==> src/rtl/weighted_rr_arbiter_if.sv <==
// Request/grant bundle between the requesting agents and the weighted round-robin arbiter.
interface weighted_rr_arbiter_if #(
    parameter int AGENTS_NUM   = 4,
    parameter int WEIGHT_WIDTH = 4
);
    localparam int IDX_W = (AGENTS_NUM > 2) ? $clog2(AGENTS_NUM) : 1;

    logic [AGENTS_NUM-1:0]              requests_i;
    logic [AGENTS_NUM-1:0]              tail_i;
    logic [AGENTS_NUM*WEIGHT_WIDTH-1:0] weights_i;
    logic [AGENTS_NUM-1:0]              grants_o;
    logic                               grant_valid_o;
    logic [IDX_W-1:0]                   grant_idx_o;
    logic                               locked_o;

    // Agent side: drives requests, tails and weights; observes grants.
    modport master (
        output requests_i,
        output tail_i,
        output weights_i,
        input  grants_o,
        input  grant_valid_o,
        input  grant_idx_o,
        input  locked_o
    );

    // Arbiter side.
    modport slave (
        input  requests_i,
        input  tail_i,
        input  weights_i,
        output grants_o,
        output grant_valid_o,
        output grant_idx_o,
        output locked_o
    );
endinterface

==> src/rtl/weighted_rr_arbiter.sv <==
// Weighted round-robin arbiter with packet locking.
// An agent keeps priority for up to Weff packets in a row; a multi-flit packet
// holds the arbiter until its tail flit is granted. Grants are combinational.
module weighted_rr_arbiter #(
    parameter int AGENTS_NUM   = 4,
    parameter int WEIGHT_WIDTH = 4
) (
    input logic                   clk,
    input logic                   rst,
    weighted_rr_arbiter_if.slave  arb
);
    localparam int IDX_W = (AGENTS_NUM > 2) ? $clog2(AGENTS_NUM) : 1;

    typedef logic [IDX_W-1:0]        idx_t;
    typedef logic [WEIGHT_WIDTH-1:0] cnt_t;
    typedef enum logic {UNLOCKED = 1'b0, LOCKED = 1'b1} state_t;

    state_t state_q, state_d;
    idx_t   ptr_q, ptr_d;
    cnt_t   cnt_q, cnt_d;
    idx_t   owner_q, owner_d;

    logic   scan_found;
    idx_t   scan_idx;
    logic   grant_hit;
    idx_t   grant_idx;
    logic   grant_tail;
    logic   complete;
    cnt_t   grant_weight;
    cnt_t   e_cnt;
    logic [WEIGHT_WIDTH:0] e_inc;

    // A zero weight field still grants one packet per turn.
    function automatic cnt_t eff_weight(input cnt_t w);
        return (w == '0) ? cnt_t'(1) : w;
    endfunction

    // Next agent after g, wrapping exactly at AGENTS_NUM.
    function automatic idx_t next_agent(input idx_t g);
        return (g == idx_t'(AGENTS_NUM - 1)) ? '0 : idx_t'(g + 1'b1);
    endfunction

    // Round-robin scan: first requester at or after ptr, modulo AGENTS_NUM.
    always_comb begin
        scan_found = 1'b0;
        scan_idx   = '0;
        for (int i = 0; i < AGENTS_NUM; i++) begin
            int   k;
            idx_t k_idx;
            k = int'(ptr_q) + i;
            if (k >= AGENTS_NUM) begin
                k = k - AGENTS_NUM;
            end
            k_idx = idx_t'(k);
            if (!scan_found && arb.requests_i[k_idx]) begin
                scan_found = 1'b1;
                scan_idx   = k_idx;
            end
        end
    end

    // Grant selection: locked owner only while locked, otherwise the scan winner.
    always_comb begin
        grant_hit = 1'b0;
        grant_idx = '0;
        if (state_q == LOCKED) begin
            grant_hit = arb.requests_i[owner_q];
            grant_idx = owner_q;
        end else begin
            grant_hit = scan_found;
            grant_idx = scan_idx;
        end
        grant_tail = grant_hit && arb.tail_i[grant_idx];
        complete   = grant_tail;
    end

    // Packet completion bookkeeping: stay on g while its weight allows, else move on.
    always_comb begin
        int base;
        base         = int'(grant_idx) * WEIGHT_WIDTH;
        grant_weight = eff_weight(arb.weights_i[base +: WEIGHT_WIDTH]);
        e_cnt        = (grant_idx == ptr_q) ? cnt_q : '0;
        e_inc        = {1'b0, e_cnt} + 1'b1;
        ptr_d        = ptr_q;
        cnt_d        = cnt_q;
        owner_d      = owner_q;
        if (complete) begin
            if (e_inc < {1'b0, grant_weight}) begin
                ptr_d = grant_idx;
                cnt_d = e_inc[WEIGHT_WIDTH-1:0];
            end else begin
                ptr_d = next_agent(grant_idx);
                cnt_d = '0;
            end
        end
        if (state_q == UNLOCKED && grant_hit && !grant_tail) begin
            owner_d = grant_idx;
        end
    end

    // FSM state register.
    always_ff @(posedge clk or posedge rst) begin
        if (rst) begin
            state_q <= UNLOCKED;
        end else begin
            state_q <= state_d;
        end
    end

    // FSM next state: lock on a non-tail grant, unlock when the owner's tail is granted.
    always_comb begin
        state_d = state_q;
        case (state_q)
            UNLOCKED: if (grant_hit && !grant_tail) state_d = LOCKED;
            LOCKED:   if (grant_tail)               state_d = UNLOCKED;
            default:  state_d = UNLOCKED;
        endcase
    end

    // FSM outputs and grant vector.
    always_comb begin
        arb.grants_o      = grant_hit ? (AGENTS_NUM'(1) << grant_idx) : '0;
        arb.grant_valid_o = grant_hit;
        arb.grant_idx_o   = grant_hit ? grant_idx : '0;
        arb.locked_o      = (state_q == LOCKED);
    end

    // Priority pointer, packet count and owner registers.
    always_ff @(posedge clk or posedge rst) begin
        if (rst) begin
            ptr_q   <= '0;
            cnt_q   <= '0;
            owner_q <= '0;
        end else begin
            ptr_q   <= ptr_d;
            cnt_q   <= cnt_d;
            owner_q <= owner_d;
        end
    end

endmodule

==> src/flat_wrapper.sv <==
// flat-port wrapper written by rule: the top's interface ports become plain ports
module weighted_rr_arbiter_flat 
#(
    parameter int AGENTS_NUM   = 4,
    parameter int WEIGHT_WIDTH = 4
)
  (clk, rst, arb_requests_i, arb_tail_i, arb_weights_i, arb_grants_o, arb_grant_valid_o, arb_grant_idx_o, arb_locked_o);
  weighted_rr_arbiter_if #(.AGENTS_NUM(AGENTS_NUM), .WEIGHT_WIDTH(WEIGHT_WIDTH)) arb_i ();
  input logic clk;
  input logic rst;
  input wire logic [$bits(arb_i.requests_i)-1:0] arb_requests_i;
  input wire logic [$bits(arb_i.tail_i)-1:0] arb_tail_i;
  input wire logic [$bits(arb_i.weights_i)-1:0] arb_weights_i;
  output wire logic [$bits(arb_i.grants_o)-1:0] arb_grants_o;
  output wire logic [$bits(arb_i.grant_valid_o)-1:0] arb_grant_valid_o;
  output wire logic [$bits(arb_i.grant_idx_o)-1:0] arb_grant_idx_o;
  output wire logic [$bits(arb_i.locked_o)-1:0] arb_locked_o;
  assign arb_i.requests_i = arb_requests_i;
  assign arb_i.tail_i = arb_tail_i;
  assign arb_i.weights_i = arb_weights_i;
  assign arb_grants_o = arb_i.grants_o;
  assign arb_grant_valid_o = arb_i.grant_valid_o;
  assign arb_grant_idx_o = arb_i.grant_idx_o;
  assign arb_locked_o = arb_i.locked_o;
  weighted_rr_arbiter #(.AGENTS_NUM(AGENTS_NUM), .WEIGHT_WIDTH(WEIGHT_WIDTH)) u_core (.clk(clk), .rst(rst), .arb(arb_i));
endmodule
==> config.mk <==
export PLATFORM = asap7
export DESIGN_NAME = weighted_rr_arbiter_flat
export DESIGN_NICKNAME = d
export VERILOG_FILES = /design/src/rtl/weighted_rr_arbiter_if.sv /design/src/rtl/weighted_rr_arbiter.sv /design/src/flat_wrapper.sv
export SDC_FILE = /design/constraint.sdc
export NUM_CORES = 1
export LEC_CHECK = 0
export BUFFER_PORTS_ARGS = -buffer_cell BUFx4_ASAP7_75t_R
export CAP_MARGIN = 20
export CORE_MARGIN = 1
export CORE_UTILIZATION = 50
export CORNER = TC
export CTS_CLUSTER_SIZE = 28
export DETAILED_ROUTE_END_ITERATION = 12
export HOLD_SLACK_MARGIN = 6.0
export PLACE_DENSITY = 0.83
export SYNTH_ARGS = -nofsm -noshare
export SYNTH_HDL_FRONTEND = slang
export SYNTH_SLANG_ARGS = --single-unit
==> constraint.sdc <==
# times in ps, capacitances in fF
create_clock -name clk -period 1050 [get_ports clk]
set_input_delay 105 -clock clk [delete_from_list [all_inputs] [get_ports clk]]
set_output_delay 105 -clock clk [all_outputs]
set_load 1 [all_outputs]
==> asap7_excerpts/config.mk <==
# Excerpt of asap7/config.mk
# The design's config.mk overrides what is set with ?=.
export DONT_USE_CELLS          = *x1p*_ASAP7* *xp*_ASAP7*
export DONT_USE_CELLS          += SDF* ICG*
export IO_PLACER_H             ?= M4
export IO_PLACER_V             ?= M5
export PLACE_DENSITY ?= 0.60
export MIN_ROUTING_LAYER       ?= M2
export MIN_CLK_ROUTING_LAYER   ?= M4
export MAX_ROUTING_LAYER       ?= M7
==> asap7_excerpts/tech.lef <==
# Excerpt of asap7/lef/asap7_tech_1x_201209.lef
LAYER M2
  TYPE ROUTING ;
  DIRECTION HORIZONTAL ;
  WIDTH 0.018 ;
  PITCH 0.045 0.036 ;
END M2
LAYER M3
  TYPE ROUTING ;
  DIRECTION VERTICAL ;
  PITCH 0.036 ;
  WIDTH 0.018 ;
END M3
LAYER M4
  TYPE ROUTING ;
  DIRECTION HORIZONTAL ;
  PITCH 0.048 ;
  WIDTH 0.024 ;
END M4
LAYER M5
  TYPE ROUTING ;
  DIRECTION VERTICAL ;
  PITCH 0.048 ;
  WIDTH 0.024 ;
END M5
LAYER M6
  TYPE ROUTING ;
  DIRECTION HORIZONTAL ;
  PITCH 0.064 ;
  WIDTH 0.032 ;
END M6
LAYER M7
  TYPE ROUTING ;
  DIRECTION VERTICAL ;
  PITCH 0.064 ;
  WIDTH 0.032 ;
  TYPE ROUTING ;
  DIRECTION VERTICAL ;
END M7
# Excerpt of asap7/lef/asap7sc7p5t_28_R_1x_220121a.lef
SITE asap7sc7p5t
  CLASS CORE ;
  SIZE 0.054 BY 0.270 ;
END asap7sc7p5t
==> asap7_excerpts/setRC.tcl <==
# Excerpt of asap7/setRC.tcl
# Resistance in kohm and capacitance in fF, per um of wire. Final timing uses extracted values instead.
set_layer_rc -layer M2 -resistance 4.62311E-02 -capacitance 1.84542E-01
set_layer_rc -layer M3 -resistance 3.63251E-02 -capacitance 1.53955E-01
set_layer_rc -layer M4 -resistance 2.03083E-02 -capacitance 1.89434E-01
set_layer_rc -layer M5 -resistance 1.93005E-02 -capacitance 1.71593E-01
set_layer_rc -layer M6 -resistance 1.18619E-02 -capacitance 1.76146E-01
set_layer_rc -layer M7 -resistance 1.25311E-02 -capacitance 1.47030E-01
set_wire_rc -signal -resistance 3.23151E-02 -capacitance 1.73323E-01
set_wire_rc -clock -resistance 5.13971E-02 -capacitance 1.44549E-01
==> asap7_excerpts/cells.lib <==
/* Excerpt of the cell library that the flow read, with its values unchanged. It holds, for a
   selection of cell families, the type with the most instances after synthesis of run 1. Some cells
   of the worst setup path after layout of run 1 are included. Delay tables are given for some arcs
   of that path. Of an arc's conditions, only those that set its delay on the path are kept. The
   other tables are samples, cut to their first index points. Units and nominal conditions, the same
   in each file, are given once. Other cells, attributes and tables are omitted. */
/* asap7/lib/NLDM/asap7sc7p5t_AO_RVT_TT_nldm_211120.lib.gz */
library (asap7sc7p5t_AO_RVT_TT_nldm_211120) {
  delay_model : table_lookup;
  capacitive_load_unit (1,ff);
  leakage_power_unit : "1pW";
  time_unit : "1ps";
  voltage_unit : "1V";
  input_threshold_pct_fall : 50;
  input_threshold_pct_rise : 50;
  nom_temperature : 25;
  nom_voltage : 0.7;
  output_threshold_pct_fall : 50;
  output_threshold_pct_rise : 50;
  slew_lower_threshold_pct_fall : 10;
  slew_lower_threshold_pct_rise : 10;
  slew_upper_threshold_pct_fall : 90;
  slew_upper_threshold_pct_rise : 90;
  operating_conditions (PVT_0P7V_25C) {
    process : 1;
    temperature : 25;
    voltage : 0.7;
  }
  lu_table_template (delay_template_7x7_x1) {
    variable_1 : input_net_transition;
    variable_2 : total_output_net_capacitance;
  }
  cell (AO21x1_ASAP7_75t_R) {
    area : 0.08748;
    leakage_power () {
      value : 121.333;
    }
    pin (Y) {
      direction : output;
      function : "(A1 * A2) + (B)";
    }
    pin (A1) {
      direction : input;
      capacitance : 0.556025;
    }
    pin (A2) {
      direction : input;
      capacitance : 0.57002;
    }
    pin (B) {
      direction : input;
      capacitance : 0.570737;
    }
  }
  cell (AO221x1_ASAP7_75t_R) {
    area : 0.1458;
    pin (Y) {
      direction : output;
      function : "(A1 * A2) + (B1 * B2) + (C)";
      timing () {
        related_pin : "A2";
        timing_sense : positive_unate;
        timing_type : combinational;
        when : "(A1 * B1 * !B2 * !C)";
        cell_fall (delay_template_7x7_x1) {
          index_1 ("5, 10, 20, 40, 80, 160, 320");
          index_2 ("0.72, 1.44, 2.88, 5.76, 11.52, 23.04, 46.08");
          values ( \
            "29.4369, 33.0056, 38.9583, 49.2764, 68.417, 105.92, 180.633", \
            "30.7324, 34.3262, 40.2662, 50.5874, 69.7405, 107.228, 181.943", \
            "32.96, 36.5586, 42.5101, 52.8192, 71.9826, 109.478, 184.189", \
            "36.8443, 40.4554, 46.4079, 56.742, 75.904, 113.389, 188.104", \
            "42.5604, 46.3394, 52.4755, 62.9746, 82.2067, 119.742, 194.447", \
            "50.7205, 54.7259, 61.1414, 71.9487, 91.3744, 129.072, 203.753", \
            "61.9792, 66.3897, 73.3545, 84.6073, 104.347, 142.064, 216.844" \
          );
        }
      }
    }
    pin (A1) {
      direction : input;
      capacitance : 0.47191;
    }
    pin (A2) {
      direction : input;
      capacitance : 0.437606;
    }
    pin (B1) {
      direction : input;
      capacitance : 0.517836;
    }
    pin (B2) {
      direction : input;
      capacitance : 0.484954;
    }
    pin (C) {
      direction : input;
      capacitance : 0.481658;
    }
  }
}
/* asap7/lib/NLDM/asap7sc7p5t_SIMPLE_RVT_TT_nldm_211120.lib.gz */
library (asap7sc7p5t_SIMPLE_RVT_TT_nldm_211120) {
  lu_table_template (delay_template_7x7_x1) {
    variable_1 : input_net_transition;
    variable_2 : total_output_net_capacitance;
  }
  power_lut_template (power_template_7x7_x1) {
    variable_1 : input_transition_time;
    variable_2 : total_output_net_capacitance;
  }
  cell (AND2x2_ASAP7_75t_R) {
    area : 0.08748;
    leakage_power () {
      value : 149.786;
    }
    pin (Y) {
      direction : output;
      function : "(A * B)";
      internal_power () {
        related_pin : "B";
        rise_power (power_template_7x7_x1) {
          index_1 ("5, 10, 20");
          index_2 ("1.44, 2.88");
          values ( \
            "0.175097, 0.183024", \
            "0.171715, 0.179555", \
            "0.165623, 0.170173" \
          );
        }
      }
    }
    pin (A) {
      direction : input;
      capacitance : 0.483326;
    }
    pin (B) {
      direction : input;
      capacitance : 0.526322;
    }
  }
  cell (NAND2x1_ASAP7_75t_R) {
    area : 0.08748;
    leakage_power () {
      value : 91.2355;
    }
    pin (Y) {
      direction : output;
      function : "(!A) + (!B)";
      internal_power () {
        related_pin : "B";
        rise_power (power_template_7x7_x1) {
          index_1 ("5, 10, 20");
          index_2 ("0.72, 1.44");
          values ( \
            "0.193895, 0.201608", \
            "0.186267, 0.19231", \
            "0.178721, 0.183319" \
          );
        }
      }
    }
    pin (A) {
      direction : input;
      capacitance : 0.990183;
    }
    pin (B) {
      direction : input;
      capacitance : 0.990331;
    }
  }
  cell (NAND3x2_ASAP7_75t_R) {
    area : 0.2916;
    pin (Y) {
      direction : output;
      function : "(!A) + (!B) + (!C)";
      timing () {
        related_pin : "B";
        timing_sense : negative_unate;
        timing_type : combinational;
        cell_rise (delay_template_7x7_x1) {
          index_1 ("5, 10, 20, 40, 80, 160, 320");
          index_2 ("1.44, 2.88, 5.76, 11.52, 23.04, 46.08, 92.16");
          values ( \
            "12.5566, 15.6118, 21.5359, 33.1688, 56.2466, 102.274, 194.247", \
            "14.2226, 17.2823, 23.2594, 34.9479, 57.9799, 104.003, 195.996", \
            "17.7702, 20.8976, 26.8154, 38.4774, 61.6238, 107.719, 199.506", \
            "23.8288, 27.7696, 34.2778, 45.954, 69.0456, 115.086, 206.636", \
            "32.7911, 37.8482, 46.7584, 60.8962, 84.2731, 129.578, 221.84", \
            "45.7105, 52.463, 64.6676, 83.5787, 113.244, 160.205, 251.754", \
            "65.3356, 74.6282, 90.7735, 115.779, 157.229, 218.026, 312.83" \
          );
        }
      }
    }
    pin (A) {
      direction : input;
      capacitance : 2.64384;
    }
    pin (B) {
      direction : input;
      capacitance : 2.58437;
    }
    pin (C) {
      direction : input;
      capacitance : 2.38467;
    }
  }
  cell (OR4x1_ASAP7_75t_R) {
    area : 0.10206;
    pin (Y) {
      direction : output;
      function : "(A) + (B) + (C) + (D)";
      timing () {
        related_pin : "D";
        timing_sense : positive_unate;
        timing_type : combinational;
        cell_fall (delay_template_7x7_x1) {
          index_1 ("5, 10, 20, 40, 80, 160, 320");
          index_2 ("0.72, 1.44, 2.88, 5.76, 11.52, 23.04, 46.08");
          values ( \
            "36.674, 40.7448, 47.3437, 58.3922, 78.1093, 115.792, 190.54", \
            "37.6846, 41.7428, 48.3407, 59.393, 79.099, 116.809, 191.546", \
            "39.549, 43.6281, 50.2253, 61.2706, 80.98, 118.685, 193.412", \
            "42.9612, 47.0284, 53.5922, 64.6341, 84.3385, 122.039, 196.768", \
            "47.8582, 52.0525, 58.8766, 70.0989, 89.9795, 127.712, 202.461", \
            "54.7942, 59.236, 66.3184, 77.8726, 98.0583, 136.125, 210.858", \
            "65.7483, 70.5089, 78.165, 90.1969, 110.737, 148.931, 224.166" \
          );
        }
      }
    }
    pin (A) {
      direction : input;
      capacitance : 0.596175;
    }
    pin (B) {
      direction : input;
      capacitance : 0.551855;
    }
    pin (C) {
      direction : input;
      capacitance : 0.547777;
    }
    pin (D) {
      direction : input;
      capacitance : 0.567232;
    }
  }
}
The excerpt's cells in the synthesized netlist of run 1:

Instances and area
* NAND2x1: count 19, area of all instances 1.662 um^2
* AND2x2: count 15, area of all instances 1.312 um^2
* AO21x1: count 12, area of all instances 1.050 um^2
* OR4x1: count 8, area of all instances 0.816 um^2
* AO221x1: count 6, area of all instances 0.875 um^2
* NAND3x2: count 1, area of all instances 0.292 um^2
* other types (32): count 111, area of all instances 14.872 um^2
* all cells: count 172, area of all instances 20.879 um^2

Slew, load and delay along the final worst setup path of run 1:

Extracted parasitics: loads include the wires, and delays are computed at the effective capacitance, not at the whole load.

* kind: register to register
* clock arrival at the launching flip-flop: 38.2 ps

Arc by arc
* DFFASRHQNx1: arc CLK->QN, transitions rise->rise, wire delay to the input 0.0 ps, slew at the input 18.0 ps, output load 11.03 fF, arc delay 103.9 ps
* INVx8: arc A->Y, transitions rise->fall, wire delay to the input 3.4 ps, slew at the input 113.7 ps, output load 7.57 fF, arc delay 20.9 ps
* AO21x2: arc A1->Y, transitions fall->fall, wire delay to the input 1.0 ps, slew at the input 27.7 ps, output load 1.44 fF, arc delay 31.3 ps
* AO221x1: arc A2->Y, transitions fall->fall, wire delay to the input 0.1 ps, slew at the input 11.5 ps, output load 7.48 fF, arc delay 56.1 ps
* OA211x2: arc B->Y, transitions fall->fall, wire delay to the input 1.2 ps, slew at the input 59.7 ps, output load 1.50 fF, arc delay 54.7 ps
* OR4x1: arc D->Y, transitions fall->fall, wire delay to the input 0.1 ps, slew at the input 16.0 ps, output load 3.80 fF, arc delay 52.7 ps
* AO21x1: arc A2->Y, transitions fall->fall, wire delay to the input 0.6 ps, slew at the input 38.0 ps, output load 2.40 fF, arc delay 34.4 ps
* OR3x1: arc B->Y, transitions fall->fall, wire delay to the input 0.3 ps, slew at the input 22.1 ps, output load 2.74 fF, arc delay 40.2 ps
* NAND3x2: arc B->Y, transitions fall->rise, wire delay to the input 0.3 ps, slew at the input 26.1 ps, output load 4.73 fF, arc delay 26.7 ps
* AND2x2: arc A->Y, transitions rise->rise, wire delay to the input 0.6 ps, slew at the input 35.4 ps, output load 0.75 fF, arc delay 24.4 ps
* OA211x2: arc A1->Y, transitions rise->rise, wire delay to the input 0.1 ps, slew at the input 9.3 ps, output load 0.80 fF, arc delay 25.4 ps

* arrival: 516.5 ps
* required time: 1071.0 ps
* slack: 554.5 ps

==> qor.yml, run 1 <==
arrival_ps: 516
cts_resized: 0
synth_cell_types: 38
n_antenna_cell: 0
worst_pin_slew_ps: 114
rsz0062_at_grt: "no"
p_seq_share_pct: 13.7
htreeDepth: 1
ant_nets: 0
initial_core_util_pct: 52.3
grt_max_degree: 14
clock_latency_ps: 38
path_max_fanout: 12
post_drt_via_cell_ratio: 7.02
io_pins: 34
final_max_slew_viol_count: 0
cp-start-kind: "flip-flop"
fin_setup_tns_ps: 0
drv_cap: 0
dp_cells: 250
stdcell_count: 254
synth_seq_cells: 9
firstDrtPassIters: 3
synth_top_area_cell: "DFFASRHQNx1"
postCtsSetupBuffers: 0
p_leak_nw: 18.7
crit_path_end_kind: "flip-flop"
relSlewSlack_pct: 64.5
grt-ovfl-total: 0
crit_type: "flip-flop to flip-flop"
p_sw_mw: 0.0947
syn_area_per_cell_um2: 0.121
fin_crit_ps: 496
reg2reg_depth: 10
ys_top_cells_by_count: "19 x NAND2x1, 15 x AND2x2, 12 x AND4x1, 12 x AO21x1, 10 x OR3x1"
wl_per_cell_um: 1.86
whs_endpoint: "u_core.cnt_q[1]"
reg2reg_to: "u_core.ptr_q[0]"
area_growth_pct: 21.4
cts_max_path_buffers: 2
rr_startpoint: "u_core.ptr_q[1]"
rrSetupSlack_ps: 554
grt_pass1_vias: 1705
status: "finished, final reports clean"
synth_top_cell_area_share_pct: 16.3
core_area_um2: 39.9
pwr-share-clk_pct: 3.9
hold_depth: 1
routed_wirelength_um: 472
hold_viol_final: 0
dpl.hpwl_um: 386
synth_seq_area_share_pct: 16.3
cts_tree: "done"
crit_required_ps: 1071
fillers: 229
track_usage_pct: 8.43
cts.sinks: 9
yosys_warnings: 1
min_from: "u_core.cnt_q[1]"
drt-initial-drc-count: 71
nNetsFinal: 235
p_per_area_nw_per_um2: 7430
io_buffers: 33
numCtsBuffers: 3
num_vias: 1783
swShare_pct: 50.3
fp-row-count: 23
max_freq_mhz: 2020
worstHoldPathType: "flip-flop to flip-flop"
drc: 0
p_comb_share_pct: 82.4
yosysMostFrequentCell: "NAND2x1"
min_period_over_period_pct: 47.2
power_mw: 0.188
setup_viol: 0
p_int_mw: 0.0936
cts.clk_slew.worst_paths_ps: 18
synthArstFlopShare_pct: 100
final.setup_skew_ps: 2.31
design.die.area_um2: 71.6
place_congestion: 0.528
synth_area_um2: 20.9
ctsHoldBuffers: 0
drive_gt1_share_pct: 41.3
synthCells: 172
root_buffer: "BUFx2"
die_height_um: 8.46
ir_worst_vdd_uv: 2040
netlist_top_cells_area: "DFFASRHQNx1 16%, NAND2x1 8.0%, AND2x2 6.3%"
die_w_um: 8.46
grt_pass1_wl_um: 758
synthFlopType: "DFFASRHQNx1"
[how the worst max path moves through the flow]
stage                     slack [ps]         endpoint              start  depth (start not counted)
final                            554  u_core.ptr_q[0]    u_core.ptr_q[1]                         10
after global routing             543  u_core.ptr_q[0]    u_core.ptr_q[1]                         10
after CTS                        558  u_core.ptr_q[0]    u_core.ptr_q[1]                         10
after detailed placement         544  u_core.ptr_q[1]  arb_requests_i[1]                         11
after global placement           553  u_core.ptr_q[0]  arb_requests_i[1]                         11
after floorplan                  600  u_core.ptr_q[0]  arb_requests_i[0]                         12
[worst max-delay path, stage by stage, from the launching register on]
cell and delay, ps:
DFFASRHQNx1 104, INVx8 21, AO21x2 31, AO221x1 56
OA211x2 55, OR4x1 53, AO21x1 34, OR3x1 40
NAND3x2 27, AND2x2 24, OA211x2 25
[registers in the layout, indices dropped and copies added, names as in the netlist]
name	count
u_core.owner_q	2
u_core.arb.locked_o	1
u_core.cnt_q	4
u_core.ptr_q	2
[metal layers]
metal  vias to the layer above  wire length [µm]  GRT usage, %
M1                         711                 -             -
M2                         949               168          17.4
M3                          97               244          18.6
M4                          26                33          2.10
M5                           0                25          2.58
M6                           0                 0             0
M7                           -                 0             0
[power by group through the flow]
| stage | Combinational [mW] | Sequential, mW | Clock (mW) |
|---|---|---|---|
| 3_3_place_gp | 0.152 | 0.0258 | 0 |
| 6_report | 0.155 | 0.0258 | 0.00730 |
| 4_1_cts | 0.155 | 0.0258 | 0.00731 |
| 2_1_floorplan | 0.141 | 0.0186 | 0 |
| 3_5_place_dp | 0.154 | 0.0261 | 0 |
| 5_1_grt | 0.161 | 0.0265 | 0.00764 |
[metrics by stage]
stage / hold WS [ps] / cell area [µm²] / utilization [%] / setup slack, ps
final: 64.1 / 25.3 / 63.5 / 554
after CTS: 63.9 / 25.3 / 63.5 / 558
after global routing: 65.5 / 25.3 / 63.5 / 543
after detailed placement: 64.5 / 25.0 / 62.8 / 544
after global placement: 64.9 / 25.0 / 62.8 / 553
after floorplan: 61.2 / 21.2 / - / 600
[placed cells by master (no fill, tap or decap), types with 8 or more instances in the layout]
master,count
OR3x1,10
NAND2x1,19
AND3x1,8
BUFx4,33
AO21x1,12
DFFASRHQNx1,9
OR4x1,8
INVx1,9
AND4x1,12
TIEHIx1,9
AND2x2,15
[cell type report]
cell class	count	area, µm²	share of cell area (%)
tie cells	9	0.394	1.55
inverters	12	0.656	2.59
flip-flops and latches	9	3.41	13.5
multi-input cells	141	15.9	62.7
clock buffers	4	0.292	1.15
well taps	46	1.34	5.29
repair buffers	33	3.37	13.3
[logic make-up (layout without fill, tap and decap cells)]
group                     Yosys count  in the layout  share of synthesized area, %
buffers and inverters              21             49                          7.40
other                               1              9                         0.209
DFF                                 9              9                          16.3
xor gates and xnor gates            2              2                          1.54
and+or+nand+nor                    85             85                          39.1
AOI/OAI and AO/OA                  54             54                          35.4
(Power assumes the default switching activity.)
==> run 2, diff against run 1 <==
--- a/config.mk
+++ b/config.mk
@@ -5,6 +5,7 @@
 export SDC_FILE = /design/constraint.sdc
 export NUM_CORES = 1
 export LEC_CHECK = 0
+export ABC_AREA = 1
 export BUFFER_PORTS_ARGS = -buffer_cell BUFx4_ASAP7_75t_R
 export CAP_MARGIN = 20
 export CORE_MARGIN = 1
@@ -13,7 +14,7 @@
 export CTS_CLUSTER_SIZE = 28
 export DETAILED_ROUTE_END_ITERATION = 12
 export HOLD_SLACK_MARGIN = 6.0
-export PLACE_DENSITY = 0.83
+export PLACE_DENSITY = 0.86
 export SYNTH_ARGS = -nofsm -noshare
 export SYNTH_HDL_FRONTEND = slang
 export SYNTH_SLANG_ARGS = --single-unit
==> constraint.sdc (replaced) <==
# times in ps, capacitances in fF
create_clock -name clk -period 420 [get_ports clk]
set_input_delay 42 -clock clk [delete_from_list [all_inputs] [get_ports clk]]
set_output_delay 42 -clock clk [all_outputs]
set_load 1 [all_outputs]
==> qor.yml, run 2 <==
final.setup_skew_ps: 2.40  # +0.0906 ps
stdcell_count: 321  # +26%
grt_max_degree: 10  # -4
htreeDepth: 1  # unchanged
synth_cell_types: 31  # -18%
fillers: 165  # -28%
placed_area_um2: 28.4  # +13%
core_area_um2: 39.6  # -0.84%
dp_cells: 307  # +23%
relSlewSlack_pct: 77.4  # +13 points
synth_top_area_cell: "DFFASRHQNx1"
crit_family: "compound AO/OA/AOI/OAI gates"
nNetsFinal: 302  # +29%
wl_m4_um: 47  # +42%
worstHoldPathType: "input port to asynchronous set/reset pin"
mostFrequentLayoutCells: "37 x BUFx3, 30 x INVx1, 29 x BUFx4"
cts_tree: "done"
synthArstFlopShare_pct: 100  # unchanged
crit_slowest_cell: "DFFASRHQNx1"
min_period_over_period_pct: 113  # +65 points
area_growth_pct: 47.9
io_pins: 34  # unchanged
grt_pass1_wl_um: 821  # +8.3%
reg2reg_depth: 19  # +9
ctsHoldBuffers: 0  # unchanged
routed_wirelength_um: 482  # +2.1%
worst_slack_ps: -52.8  # -607 ps
die_height_um: 8.41  # -0.58%
largestRegisters: "u_core.cnt_q: 4 flops, u_core.owner_q: 2 flops, u_core.ptr_q: 2 flops"
place_congestion: 0.520  # -1.5%
status: "finished, violations left"
highest_layer: "M5"
wl_per_cell_um: 1.50  # -19%
cts.sinks: 9  # unchanged
synth_seq_area_share_pct: 16.6  # +0.25 points
rsz0062_at_grt: "yes"
top_register: "u_core.cnt_q"
die_w_um: 8.41  # -0.58%
num_vias: 1822  # +2.2%
synthCells: 189  # +9.9%
grt_pass1_vias: 1902  # +12%
yosysMostFrequentCell: "INVx1"
slowest_delay_ps: 62  # -42 ps
path_max_fanout: 8  # -4
cp-start-kind: "flip-flop"
synth_area_um2: 20.6  # -1.5%
reg2reg_to: "u_core.ptr_q[0]"
post_drt_via_cell_ratio: 5.68  # -19%
drive_gt1_share_pct: 48.0  # +6.7 points
ys_top_cells_by_count: "33 x INVx1, 27 x NOR2x1, 26 x NAND2x1"
layout_commonest_cell: "BUFx3"
netlist_top_cells_area: "DFFASRHQNx1 17%, NOR2x1 11%, NAND2x1 11%"
arrival_ps: 495  # -21 ps
setup_viol: 14  # +14
drt-m2-wl_um: 163  # -3.0%
ant_nets: 0  # unchanged
final_max_slew_viol_count: 0  # unchanged
drv_cap: 0  # unchanged
fin_setup_tns_ps: -365  # -365 ps
clock_latency_ps: 38  # about the same
hold_viol_final: 0  # unchanged
n_antenna_cell: 0  # unchanged
syn_area_per_cell_um2: 0.109  # -10%
root_buffer: "BUFx2"
rr_startpoint: "u_core.ptr_q[0]"
worst_pin_slew_ps: 72.2  # -41.5 ps
synth_top_cell_area_share_pct: 16.6  # +0.25 points
worstPathCellList: "BUFx6f > BUFx6f > NAND2x2 > OAI21x1 > NOR2x1 > NOR2x1 > NAND2x1 > NAND2x1 > AOI21x1 > BUFx3 > AND2x2 > OA21x2 > NOR2x2 > AOI21x1 > OAI21x1 > NAND2x1 > AOI21x1 > XOR2x1 > OAI21x1"
synth_seq_cells: 9  # unchanged
cts.clk_slew.worst_paths_ps: 17  # about the same
dpl.hpwl_um: 385  # -0.28%
initial_core_util_pct: 52.0  # -0.37 points
max_freq_mhz: 2110  # +4.8%
synthFlopType: "DFFASRHQNx1"
crit_buf_inv: 3  # +2
numCtsBuffers: 3  # unchanged
drc: 0  # unchanged
rrSetupSlack_ps: -53  # -607 ps
crit_type: "flip-flop to flip-flop"
route.m3.wl_um: 261  # +7.0%
largest_reg_flops: 4  # unchanged
cts_max_path_buffers: 2  # unchanged
crit_required_ps: 442  # -629 ps
violations: "setup timing"
fp-row-count: 23  # unchanged
track_usage_pct: 9.19  # +0.76 points
firstDrtPassIters: 2  # -1
grt-ovfl-total: 0  # unchanged
stdcell_area_um2: 30.4  # +20%
crit_path_end_kind: "flip-flop"
fin_crit_ps: 473  # -22.7 ps
drt-initial-drc-count: 3  # -96%
design.die.area_um2: 70.8  # -1.2%
io_buffers: 33  # unchanged
utilization_pct: 76.8  # +13 points
yosys_warnings: 1  # unchanged
run 2: cell families (layout without fill, tap and decap cells):
logic type / count (synthesis) / after routing / share of synthesized area (%)
XOR/XNOR: 6 / 6 / 4.75
adder cells (fa/ha/maj): 1 / 1 / 0.638
AO/OA/AOI/OAI: 49 / 49 / 27.6
AND/OR/NAND/NOR: 83 / 83 / 39.7
buffers and inverters: 40 / 118 / 10.5
flip-flops: 9 / 9 / 16.6
other: 1 / 9 / 0.213
run 2: worst max-delay path by stage:
stage	slack, ps	cells past startpoint	end	start
5_1_grt	-73	20	u_core.ptr_q[0]	u_core.ptr_q[0]
4_1_cts	-49	19	u_core.cnt_q[0]	u_core.ptr_q[0]
3_5_place_dp	-52	18	u_core.cnt_q[0]	u_core.ptr_q[0]
2_1_floorplan	-54	17	u_core.ptr_q[0]	u_core.ptr_q[0]
6_report	-53	19	u_core.ptr_q[0]	u_core.ptr_q[0]
3_3_place_gp	-46	17	u_core.cnt_q[0]	u_core.ptr_q[0]
run 2: per-stage QoR:
| step | worst slack [ps] | hold slack [ps] |
|---|---|---|
| after global placement | -45.7 | 67.2 |
| final | -52.8 | 23.4 |
| after detailed placement | -51.8 | 68.0 |
| after CTS | -49.2 | 23.5 |
| after floorplan | -53.9 | 39.6 |
| after global routing | -72.6 | 24.5 |
run 2: final cells by class:
class | count | area (µm²) | share of cell area [%]
tap | 46 | 1.34 | 4.41
timing repair buffer | 77 | 7.71 | 25.4
inverter | 36 | 1.71 | 5.61
tie | 9 | 0.394 | 1.29
clock buffer | 4 | 0.292 | 0.959
timing repair inverter | 1 | 0.0875 | 0.288
sequential | 9 | 3.41 | 11.2
multi-input combinational | 139 | 15.5 | 50.8
run 2: what timing repair did:
action,in CTS,in global routing
cloned,1,0
endpoints found under the setup margin,13,15
pin swaps,22,3
setup buffers,8,3
resized for setup,18,9
run 2: metal layers:
metal  GRT usage [%]  up-vias
M1                 -      752
M2              17.5      970
M3              21.5       92
M4              2.70        8
M5              2.33        0
M6                 0        0
M7                 0        -
Power of run 2 is not shown: default switching activity piles up to over one toggle a cycle in this logic, so the estimate is an artifact.
==> run 3, diff against run 2 <==
--- a/config.mk
+++ b/config.mk
@@ -9,12 +9,12 @@
 export BUFFER_PORTS_ARGS = -buffer_cell BUFx4_ASAP7_75t_R
 export CAP_MARGIN = 20
 export CORE_MARGIN = 1
-export CORE_UTILIZATION = 50
+export CORE_UTILIZATION = 38
 export CORNER = TC
 export CTS_CLUSTER_SIZE = 28
 export DETAILED_ROUTE_END_ITERATION = 12
 export HOLD_SLACK_MARGIN = 6.0
-export PLACE_DENSITY = 0.86
+export PLACE_DENSITY = 0.71
 export SYNTH_ARGS = -nofsm -noshare
 export SYNTH_HDL_FRONTEND = slang
 export SYNTH_SLANG_ARGS = --single-unit
==> qor.yml, run 3 (synthesized netlist as in run 2, its figures left out) <==
post_drt_via_cell_ratio: 5.42  # -4.5%
relSlewSlack_pct: 76.9  # -0.53 points
routed_wirelength_um: 431  # -11%
numCtsBuffers: 3  # unchanged
largestRegisters: "u_core.cnt_q: 4 flops, u_core.owner_q: 2 flops, u_core.ptr_q: 2 flops"
core_area_um2: 51.2  # +29%
min_period_over_period_pct: 113  # about the same
fin_crit_ps: 473  # +0.464 ps
initial_core_util_pct: 40.2  # -12 points
setup_viol: 11  # -3
cts.clk_slew.worst_paths_ps: 20  # +3 ps
crit_type: "flip-flop to flip-flop"
route.m3.wl_um: 211  # -19%
rsz0062_at_grt: "yes"
grt_use_m2_pct: 14.3  # -3.2 points
die_height_um: 9.36  # +11%
utilization_pct: 60.3  # -16 points
fin_setup_tns_ps: -323  # +41.6 ps
root_buffer: "BUFx2"
cts.sinks: 9  # unchanged
fillers: 280  # +70%
drt-m2-wl_um: 171  # +4.9%
htreeDepth: 1  # unchanged
hold_viol_final: 0  # unchanged
dpl.hpwl_um: 365  # -5.2%
wl_m4_um: 40  # -15%
crit_buf_inv: 3  # unchanged
busiest_layer: "M2"
grt-ovfl-total: 0  # unchanged
crit_required_ps: 440  # -2 ps
nNetsFinal: 302  # unchanged
grt_pass1_wl_um: 738  # -10%
ant_nets: 0  # unchanged
drv_cap: 0  # unchanged
multi_input_area_um2: 15.5  # about the same
num_vias: 1773  # -2.7%
worstHoldPathType: "input port to asynchronous set/reset pin"
path_max_fanout: 7  # -1
n_antenna_cell: 0  # unchanged
cts_tree: "done"
wl_per_cell_um: 1.32  # -12%
place_congestion: 0.511  # -1.6%
crit_family: "simple AND/OR/NAND/NOR gates"
ctsHoldBuffers: 0  # unchanged
design.die.area_um2: 87.5  # +24%
slowest_delay_ps: 62  # about the same
drt-initial-drc-count: 5  # +2
cp-start-kind: "flip-flop"
mostFrequentLayoutCells: "38 x BUFx3, 30 x INVx1, 29 x BUFx4"
grt_pass1_vias: 1717  # -9.7%
track_usage_pct: 6.26  # -2.9 points
drive_gt1_share_pct: 47.6  # -0.36 points
final_max_slew_viol_count: 0  # unchanged
register_area_um2: 3.41  # unchanged
worstPathCellList: "BUFx6f > XOR2x2 > OAI21x1 > NAND2x1 > BUFx3 > NAND3x1 > NAND2x1 > OAI21x1 > XOR2x2 > NOR3x2 > NAND3x1 > NAND2x1 > NOR2x1 > NOR2x1 > AOI21x1 > BUFx3 > AO22x1"
status: "finished, violations left"
area_growth_pct: 50.2
die_w_um: 9.36  # +11%
crit_path_end_kind: "flip-flop"
violations: "setup timing"
largest_reg_flops: 4  # unchanged
arrival_ps: 494  # -2 ps
final.setup_skew_ps: 3.51  # +1.11 ps
drc: 0  # unchanged
layout_commonest_cell: "BUFx3"
cpMostUsedCell: "NAND2x1"
top_register: "u_core.cnt_q"
grt_util_m3_pct: 12.4  # -9.1 points
worst_pin_slew_ps: 73.9  # +1.68 ps
crit_slowest_cell: "DFFASRHQNx1"
fp-row-count: 26  # +13%
clock_latency_ps: 39  # about the same
cts_max_path_buffers: 2  # unchanged
m4_usage_pct: 2.11  # -0.59 points
io_pins: 34  # unchanged
io_buffers: 33  # unchanged
worst_slack_ps: -53.3  # -0.464 ps
grt_max_degree: 10  # unchanged
firstDrtPassIters: 3  # +1
max_freq_mhz: 2110  # about the same
[run 3: cell count changes in the layout (fill, tap and decap cells not counted), sizes merged]
| cell | change |
|---|---|
| BUF | +1 |
| INV | -1 |
[run 3: metal layers]
| layer | share of wire (%) | vias up |
|---|---|---|
| M2 | 40 | 943 |
| M4 | 9.3 | 6 |
| M1 | - | 750 |
| M7 | 0 | - |
| M6 | 0 | 0 |
| M3 | 49 | 74 |
| M5 | 1.9 | 0 |
[run 3: layout make-up]
cell class	instances	share of cell area, %
Timing Repair Buffer	78	25.6
Tie cell	9	1.27
Tap cell	52	4.91
Sequential cell	9	11.0
Multi-Input combinational cell	139	50.1
Inverter	36	5.67
Clock buffer	4	1.37
[run 3: repair_timing]
action | CTS | global route
gates resized for setup | 16 | 8
setup buffers | 8 | 3
endpoints found under the hold margin | 0 | 0
setup endpoints to repair | 12 | 15
pin swaps | 21 | 17
[run 3: worst paths after layout]
path                       slack (ps)  cells after the start             from                 to
max                               -53                     17  u_core.ptr_q[0]    u_core.cnt_q[3]
min                                22                      2              rst  u_core.owner_q[0]
max reg2reg                       -53                     17  u_core.ptr_q[0]    u_core.cnt_q[3]
min reg2reg                        74                      2  u_core.cnt_q[3]    u_core.cnt_q[3]
max in group asynchronous         377                      2              rst    u_core.cnt_q[1]
min in group clk                   74                      2  u_core.cnt_q[3]    u_core.cnt_q[3]
[run 3: per-stage QoR]
step | hold slack [ps] | instances | setup WS, ps | area [µm²]
finish | 21.8 | 327 | -53.3 | 30.9
global route | 25.2 | 327 | -69.3 | 30.9
CTS | 22.7 | 325 | -55.1 | 30.4
detailed placement | 68.4 | 313 | -61.7 | 28.5
global placement | 68.2 | 313 | -51.7 | 28.5
floorplan | 39.6 | 197 | -53.9 | 21.0
[run 3: worst register-to-register path, delay by kind of cell (launching register included)]
kind	cells	stage delay, ps
buffers and inverters	3	78
and+or+nand+nor	8	137
DFF	1	62
xor gates and xnor gates	2	95
AOI/OAI and AO/OA	4	83
Power of run 3 is left out for the same reason.
